<file path="src/rtl/mod_updown_counter.sv">
// Modulo-(MAX_VAL+1) up/down counter with load, one-shot stop, and a registered wrap pulse.
// Optional 16-bit saturating wrap counter output when MOD_UPDOWN_COUNTER_WRAPCNT_EN is defined.
module mod_updown_counter #(
   parameter int unsigned WIDTH    = 8,
   parameter int unsigned MAX_VAL  = (2**WIDTH) - 1,
   parameter int unsigned INIT_VAL = 0
) (
   input  logic             clk,
   input  logic             rst,
   input  logic             en,
   input  logic             clr,
   input  logic             load,
   input  logic [WIDTH-1:0] load_val,
   input  logic             up_dn,
   input  logic             one_shot,
   output logic [WIDTH-1:0] count,
   output logic             tc,
   output logic             wrap,
`ifdef MOD_UPDOWN_COUNTER_WRAPCNT_EN
   output logic [15:0]      wrap_cnt,
`endif
   output logic             done
);

   localparam logic [WIDTH-1:0] MAX_C  = WIDTH'(MAX_VAL);
   localparam logic [WIDTH-1:0] INIT_C = WIDTH'(INIT_VAL);
   localparam logic [WIDTH-1:0] ONE_C  = WIDTH'(1);

   logic [WIDTH-1:0] count_q, count_d;
   logic             wrap_q, wrap_d;
   logic             done_q, done_d;

   assign tc = up_dn ? (count_q == MAX_C) : (count_q == '0);

   always_comb begin
      count_d = count_q;
      wrap_d  = 1'b0;
      done_d  = done_q;
      if (clr) begin
         count_d = '0;
         done_d  = 1'b0;
      end else if (load) begin
         count_d = (load_val > MAX_C) ? MAX_C : load_val;
         done_d  = 1'b0;
      end else if (en && !done_q) begin
         if (tc) begin
            // At terminal: one-shot parks here, free-run wraps to the opposite end.
            if (one_shot) begin
               done_d = 1'b1;
            end else begin
               count_d = up_dn ? '0 : MAX_C;
               wrap_d  = 1'b1;
            end
         end else begin
            count_d = up_dn ? (count_q + ONE_C) : (count_q - ONE_C);
         end
      end
   end

   always_ff @(posedge clk or posedge rst) begin
      if (rst) begin
         count_q <= INIT_C;
         wrap_q  <= 1'b0;
         done_q  <= 1'b0;
      end else begin
         count_q <= count_d;
         wrap_q  <= wrap_d;
         done_q  <= done_d;
      end
   end

   assign count = count_q;
   assign wrap  = wrap_q;
   assign done  = done_q;

`ifdef MOD_UPDOWN_COUNTER_WRAPCNT_EN
   logic [15:0] wrap_cnt_q, wrap_cnt_d;

   // Counts on the same edge that raises wrap, so wrap_cnt and wrap move together.
   always_comb begin
      wrap_cnt_d = wrap_cnt_q;
      if (clr) begin
         wrap_cnt_d = '0;
      end else if (wrap_d && (wrap_cnt_q != 16'hFFFF)) begin
         wrap_cnt_d = wrap_cnt_q + 16'd1;
      end
   end

   always_ff @(posedge clk or posedge rst) begin
      if (rst) begin
         wrap_cnt_q <= '0;
      end else begin
         wrap_cnt_q <= wrap_cnt_d;
      end
   end

   assign wrap_cnt = wrap_cnt_q;
`endif

endmodule

</file>
<file path="config.mk">
export PLATFORM = ihp-sg13g2
export DESIGN_NAME = mod_updown_counter
export DESIGN_NICKNAME = d
export VERILOG_FILES = /design/src/rtl/mod_updown_counter.sv
export SDC_FILE = /design/constraint.sdc
export NUM_CORES = 1
export LEC_CHECK = 0
export ABC_CLOCK_PERIOD_IN_PS = 1800
export BUFFER_PORTS_ARGS = -buffer_cell sg13g2_buf_2
export CORE_AREA = 20 20 83 86
export DETAILED_ROUTE_END_ITERATION = 10
export DIE_AREA = 0 0 103 106
export SYNTH_ARGS = -nofsm -noshare
export SYNTH_HDL_FRONTEND = slang
export SYNTH_SLANG_ARGS = --single-unit
</file>
<file path="constraint.sdc">
create_clock -name clk -period 1.8 [get_ports clk]
set_clock_uncertainty 0.1 [all_clocks]
set_input_delay 0.27 -clock clk [delete_from_list [all_inputs] [get_ports clk]]
set_output_delay 0.27 -clock clk [all_outputs]
set_load 0.005 [all_outputs]
</file>
==> results.md, run 1 <==
Outcome:
- The flow ran to the end, and the final reports show no timing, DRC or antenna violations.

STA:
- The final period utilization is 81.7%.
- At the pin with the least slew margin, the transition time is 0.218 ns.
- The final setup TNS is 0 ns.
- In this run the tightest slew margin relative to its limit is 91.3%.
- The worst path in the final design needs a cycle of 1.47 ns, including I/O delays and setup.
- Setup repair after global routing left no endpoint under its margin.
- The top achievable clock speed is 680 MHz.
- The final hold violation count was 0.
- The least setup slack across all paths after layout is 0.330 ns.
- The final count of pins violating max slew came to 0.
- The number of max-fanout violations in the final report is 0.
- Setup violations remaining at the end of the flow were counted as 0.

Final layout:
- Excluding fillers, the count of instances in the completed layout stands at 162.
- The final design utilization is 51.2%.
- For this run, the post-layout net count is 179.
- The repair_antennas step left the layout with diodes totalling 0.
- Leaving out fill and tap cells, the most frequent cell in the layout is buf_2.
- In the layout the commonest cells are 28 x buf_2, 16 x buf_1, 11 x nor2_1, 11 x inv_1.
- Of the cells placed in the final design, the portion with a size suffix greater than 1 is 19.1%.
- The synthesis-to-finish area growth is 17.4%.

Power:
- The switching share of power is 24.2%.
- The analysis attributes to cell leakage a power of 119 nW.
- The part of the total power dissipated in sequential elements is 62.7%.
- The power per cell area is 275 nW/µm².
- The share of total power dissipated in the clock network is 15.2%.
- IR analysis of the VDD net gives a maximum drop of 0.00211 V.
- The completed layout was analyzed and its total power is 0.000531 W.
- The part of the power in combinational logic is 22.1%.
- The power dissipated by switching net loads is 0.000129 W.
- Cell internal power was estimated by the tool at 0.000402 W.

Setup path:
- The signal on the critical path passes through and4_1, buf_1, nand4_1, nand2_1, buf_2.
- Among all stages on the critical path, the largest delay is contributed by dfrbpq_1.
- The element type at the critical path end is an output port.
- The worst register-to-register path ends at count[5].
- The required time of the critical path is 1.43 ns.
- On the worst path, the slowest cell contributes a delay of 0.27 ns.
- The worst setup path is launched from a register.
- The category of the critical setup timing path is register to output port.
- The worst path arrival time is 1.10 ns.
- The number of cells on the worst reg-to-reg path is 6.
- Tracing the worst setup path back leads to its startpoint at count[1].
- The reg2reg setup slack is 0.41 ns.
- The origin of the critical flop-to-flop path is count[3].
- In this run the worst path has a maximum fanout of 8.
- The last element of the critical path is tc.

Synth:
- After synthesis, flip-flops and latches occupy 29.8% of the total area.
- The number of nets in the synthesized netlist is 142.
- By area the synthesized netlist is led by dfrbpq_1 30%, and4_1 6.2%, nand3_1 5.5%, nor3_1 5.5%, nor2_1 4.9%.
- The flip-flop and latch count after synthesis is 10.
- Synthesis instantiated 26 different standard cells from the library.
- The synthesized area per cell is 12.9 µm².
- dfrbpq_1 takes more of the synthesized area than any other cell.
- The combined area of all synthesized cells is 1640 µm².
- The area share of the leading cell type in the synthesized netlist is 29.8%.
- Counting every instance in the synthesized netlist gives 127.
- The yosys synthesis warning count is 1.

Route:
- After detailed routing, the average wire length per cell comes to 24.5 µm.
- The post-detailed-route count of antenna-violating nets is 0.
- In the routed design, unresolved DRC markers number 0.
- The first detailed-routing pass took 4 iterations.
- In the routed layout, each cell is associated on average with a via count of 6.80.
- The total routed wirelength is 3980 µm.
- The routed layout has 1101 vias.
- In this run, the number of DRC markers left after iteration 0 of detailed routing was 100.

Clock network:
- The number of buffers inserted to repair setup after CTS is 0.
- TritonCTS built the clock tree.
- In this run the number of H-tree levels came out at 1.
- The clock reaches the later pin of the worst-skew pair after 0.17 ns.
- No sink is reached through more buffers than the 2 on the longest clock path.
- Clock tree synthesis inserted a total of 3 buffers.
- CTS placed an instance of buf_2 at the clock tree root.
- The number of buffers inserted for hold repair after clock tree synthesis is 0.
- The tree built by TritonCTS fans out to 10 sinks.
- After clock tree synthesis, the clock-pin slew on the worst setup and hold paths is 0.05 ns.
- The post-cts repair resize count is 0.

Die:
- The die is 106 µm tall.
- The core box area is 3770 µm².
- Measured along the x axis, the die boundary spans 103 µm.
- 26 I/O pins were placed.
- The number of rows in the core area is 16.
- For this configuration, the core starts out at a cell density of 43.6%.
- Across the placement rows, the number of tap cells is 0.
- The die area is 10900 µm².

Flow run:
- The tool flagged a number of max-cap violations equal to 0.

Placement:
- The count of buffers from port buffering is 25.
- The global placement routability congestion is 0.494.
- The sum of net half-perimeters after detailed placement is 3150 µm.
- The number of cells in the design after placement is 159.
- The worst setup slack before clock tree synthesis is 0.322 ns.

GRT:
- The total track usage is 5.13%.
- The first global-routing pass estimated 6250 µm of wire.
- The via count of the first global-routing pass is 1002.
- The largest net degree at the start of global routing is 9.
- The total overflow left after global routing is 0.
- The initial antenna violation count is 0.

Hold path:
- The kind of path behind the tightest hold check is primary input to register.
- The cell depth of the worst hold path is 3.
==> state kept, by name (all words and copies together) (netlist names) <==
name,flops
count,8
wrap,1
done,1
==> kinds of logic (layout without fill, tap and decap cells) <==
| family | Yosys count | in the layout | share of synthesized area, % |
|---|---|---|---|
| AO/OA/AOI/OAI | 23 | 23 | 14.2 |
| multiplexers | 1 | 1 | 1.21 |
| AND/OR/NAND/NOR | 72 | 72 | 45.1 |
| XOR/XNOR | 1 | 1 | 0.883 |
| flip-flops | 10 | 10 | 29.8 |
| buffers and inverters | 20 | 55 | 8.72 |
==> synthesized netlist by cell type <==
master and instances:
inv_1 11, nor2_1 11, dfrbpq_1 10, nand3_1 10, nor3_1 10, a21oi_1 8
o21ai_1 8, and4_1 7, buf_1 7, nand2_1 6, nor4_1 6, and3_1 5
or2_1 4, or4_1 4, a221oi_1 3, a22oi_1 3, nand4_1 3, and2_1 2
nor4_2 2, a21o_1 1, buf_2 1, buf_8 1, mux2_2 1, nand2b_1 1
nor2b_1 1, xnor2_1 1
==> area by class of cell <==
cell class	count	area, µm²
fillers	243	1840
flip-flops and latches	10	490
repair buffers	41	343
multi-input cells	97	1010
inverters	11	59.9
clock buffers	3	27.2
==> worst min path at each step <==
stage	from	end
finish	en	done
CTS	en	done
floorplan	done	done
global route	en	done
global placement	done	done
detailed placement	done	done
==> critical path, delay by kind of cell (launching register included) <==
family	cells	cell delay, ns
buffers and inverters	2	0.26
and+or+nand+nor	3	0.42
DFF	1	0.27
==> power by group through the flow <==
| stage | combinational, W | clock [W] | sequential [W] |
|---|---|---|---|
| floorplan | 0.0000733 | 0 | 0.000335 |
| global placement | 0.000115 | 0 | 0.000338 |
| detailed placement | 0.000117 | 0 | 0.000338 |
| CTS | 0.000117 | 0.0000847 | 0.000333 |
| global route | 0.000132 | 0.0000941 | 0.000334 |
| finish | 0.000118 | 0.0000806 | 0.000333 |
==> stage by stage <==
stage	area (µm²)	hold WS (ns)
3_3_place_gp	1900	0.202
2_1_floorplan	1640	0.190
4_1_cts	1930	0.198
6_report	1930	0.202
5_1_grt	1930	0.196
3_5_place_dp	1900	0.215
==> routing by layer <==
metal	up-vias	global-route usage [%]	routed length, µm
Metal1	548	-	-
Metal4	4	0	247
Metal3	56	7.34	1700
Metal2	493	14.3	2020
Metal5	-	0	10
No activity file was read; power rests on OpenSTA's default activity.
==> run 2: changes to the inputs <==
ABC_CLOCK_PERIOD_IN_PS = 1300   (was 1800)
PLACE_DENSITY = 0.67   (was not set)
clock period = 1.3 ns   (was 1.8 ns; I/O delays follow)
==> run 2 against run 1 <==
Die area stayed put. Sequential power increased by 39%. Flip-flop and latch count is the same. Routed wire length increased by 0.78%. Critical path type unchanged. Cell area is 7.3% higher. Hold slack worse by 0.074 ns. Total power grew 43%. Clock power rose by 49%. Via count up 2.6%. Critical path depth stayed put. Count of clock-buffer cells in the layout increased by 1. Worst setup slack got worse by 0.29 ns.
==> results.md, run 2 (synthesis gave the netlist of run 1 again) <==
Route:
- The wire length per cell was 22.8 µm (-7.2%).
- The via count normalized by instance count was 6.42 (-5.5%).
- The post-detailed-route count of antenna-violating nets is 0 (unchanged).
- The total DRC errors in the routed layout is 0 (unchanged).
- The DRC marker count from the first detailed-route iteration is 154 (+54%).
- The first-pass detailed-route iteration total was 4 (unchanged).
- The total via count in the routed design is 1130 (+2.6%).
- The total routed wirelength was 4010 µm (+0.78%).

Clock network:
- The clock latency on the worst-skew pair came to 0.16 ns (about the same).
- TritonCTS built the clock tree.
- The number of buffers on the longest clock path came to 2 (unchanged).
- The TritonCTS buffer count is 3 (unchanged).
- The count of H-tree levels built during CTS came to 1 (unchanged).
- The sink count of the clock tree is 10 (unchanged).
- The clock slew at the register clock pins of the worst setup and hold paths was 0.05 ns (about the same).
- The root buffer cell chosen for the clock tree is buf_2.

STA:
- The slew at the pin with the worst max-slew slack is 0.226 ns (+0.00777 ns).
- Based on the critical path, the design can be clocked at up to 796 MHz.
- The worst path needs 1.26 ns of the cycle, external delays included.
- The final count of pins violating max slew is 0 (unchanged).
- The final hold violation count was 0 (unchanged).
- The total of endpoints with negative setup slack in the final report is 0 (unchanged).
- The number of max-fanout violations in the final report came to 0 (unchanged).
- The headroom to the max-slew limit is 91.0% (-0.31 points).
- The final setup TNS is 0 ns (unchanged).
- Setup repair after global routing could not meet its margin everywhere.
- The final critical path takes up 96.6% of the cycle.

Final layout:
- The final design instance area without fill is 2070 µm² (+7.3%).
- The flip-flop count of the largest register after layout was 8 (unchanged).
- The number of antenna cells inserted was 0 (unchanged).
- The fraction of layout instances using a drive strength above 1 was 23.9% (+4.7 points).
- The library cell used most frequently in the layout, excluding fill and tap cells, is buf_2.
- The synthesis-to-finish area growth is 26.0%.
- The net count reported at finish is 192 (+7.3%).
- In the layout the commonest cells are 31 x buf_2, 26 x buf_1, 11 x nor2_1, 11 x inv_1, 10 x nand3_1.
- The number of non-filler instances in the completed layout is 176 (+8.6%).

GRT:
- The remaining global-route overflow is 0 (unchanged).
- The Metal3 global-route usage is 7.60% (+0.26 points).
- The Metal2 usage in global routing was 13.5% (-0.74 points).
- The initial antenna violation count is 0 (unchanged).
- The via count of the first global-routing pass is 1063 (+6.1%).
- The total track usage is 5.13% (unchanged).
- The wire length of the first global-routing pass came to 6290 µm (+0.69%).
- The largest net degree at the start of global routing came to 9 (unchanged).
- The Metal4 layer usage reported by global route is 0.368% (+0.37 points).
- Metal2 is the most crowded layer.

Setup path:
- STA classifies the critical path endpoint as an output port.
- The critical path launch point type is a register.
- The worst path arrival time is 0.96 ns (-0.14 ns).
- The required time of the critical path is 1.00 ns (-0.43 ns).
- The biggest fanout along the worst timing path is 7 (-1).
- The category of the critical setup timing path is register to output port.
- The reg2reg setup slack is 0.07 ns (-0.34 ns).

Power:
- The power per cell area was 367 nW/µm² (+33%).
- The worst voltage drop across the vdd grid came to 0.00345 V (+63%).
- The static leakage is 114 nW (-4.1%).

Flow run:
- The count of maximum capacitance violations was 0 (unchanged).

Placement:
- The global placement routability congestion is 0.492 (-0.34%).
- The count of buffers from port buffering is 25 (unchanged).
- The sum of net half-perimeters after detailed placement is 3170 µm (+0.69%).
- The number of cells in the design after placement is 167 (+5.0%).
- The instance area after placement is 1970 µm² (+3.2%).

Die:
- The initial core utilization came to 43.6% (unchanged).
- The die width came to 103 µm (unchanged).
- The tap cell count is 0 (unchanged).
- The die area is 10900 µm² (unchanged).
- The die outline height is 106 µm (unchanged).
- The core box area is 3770 µm² (unchanged).
- The number of rows in the core area is 16 (unchanged).
- The I/O pin count is 26 (unchanged).

Outcome:
- The flow ran to the end, and the final reports show no timing, DRC or antenna violations.

Hold path:
- The worst hold path belongs to the class primary input to register.
run 2: report_power, final:
group	total (W)	internal, W	switching (W)
Clock	0.000120	0.0000545	0.0000653
Combinational	0.000176	0.0000795	0.0000964
Sequential	0.000464	0.000444	0.0000206
run 2: timing repair:
item,4_1_cts,5_1_grt
pin swaps,1,1
setup buffers,0,5
resized for setup,4,6
hold buffers,0,0
endpoints found under the setup margin,1,9
cloned,0,0
run 2: final timing paths:
check / cells past startpoint / endpoint / start
worst min register to register: 2 / done / done
worst max-delay path: 5 / tc / count[0]
worst min-delay path: 3 / done / en
worst max register to register: 6 / count[2] / count[1]
min in group asynchronous: 2 / count[3] / rst
max in group asynchronous: 3 / count[1] / rst
run 2: final cells by class:
| cell class | count | area [µm²] |
|---|---|---|
| Timing Repair Buffer | 54 | 459 |
| Multi-Input combinational cell | 97 | 1020 |
| Fill cell | 228 | 1700 |
| Clock buffer | 4 | 34.5 |
| Inverter | 11 | 59.9 |
| Sequential cell | 10 | 497 |
run 2: per-stage QoR:
| stage | total power, W | setup slack (ns) | utilization [%] | hold WS [ns] |
|---|---|---|---|---|
| after floorplan | 0.000566 | 0.00175 | - | 0.190 |
| after global placement | 0.000632 | 0.0560 | 52.1 | 0.200 |
| after detailed placement | 0.000635 | 0.0272 | 52.1 | 0.204 |
| after CTS | 0.000758 | 0.00269 | 53.2 | 0.123 |
| after global routing | 0.000801 | -0.0263 | 54.9 | 0.121 |
| final | 0.000760 | 0.0441 | 54.9 | 0.128 |
run 2: critical path, cell delays in order, from the launching register on:
cell and delay [ns]:
dfrbpq_2 0.22, nor4_2 0.18, buf_2 0.16, nand3_1 0.09
nand2_1 0.07, buf_2 0.08
run 2: per-layer routing:
metal / wire length (µm) / vias up
Metal5: 0 / -
Metal4: 274 / 0
Metal3: 1710 / 58
Metal2: 2030 / 494
Metal1: - / 578
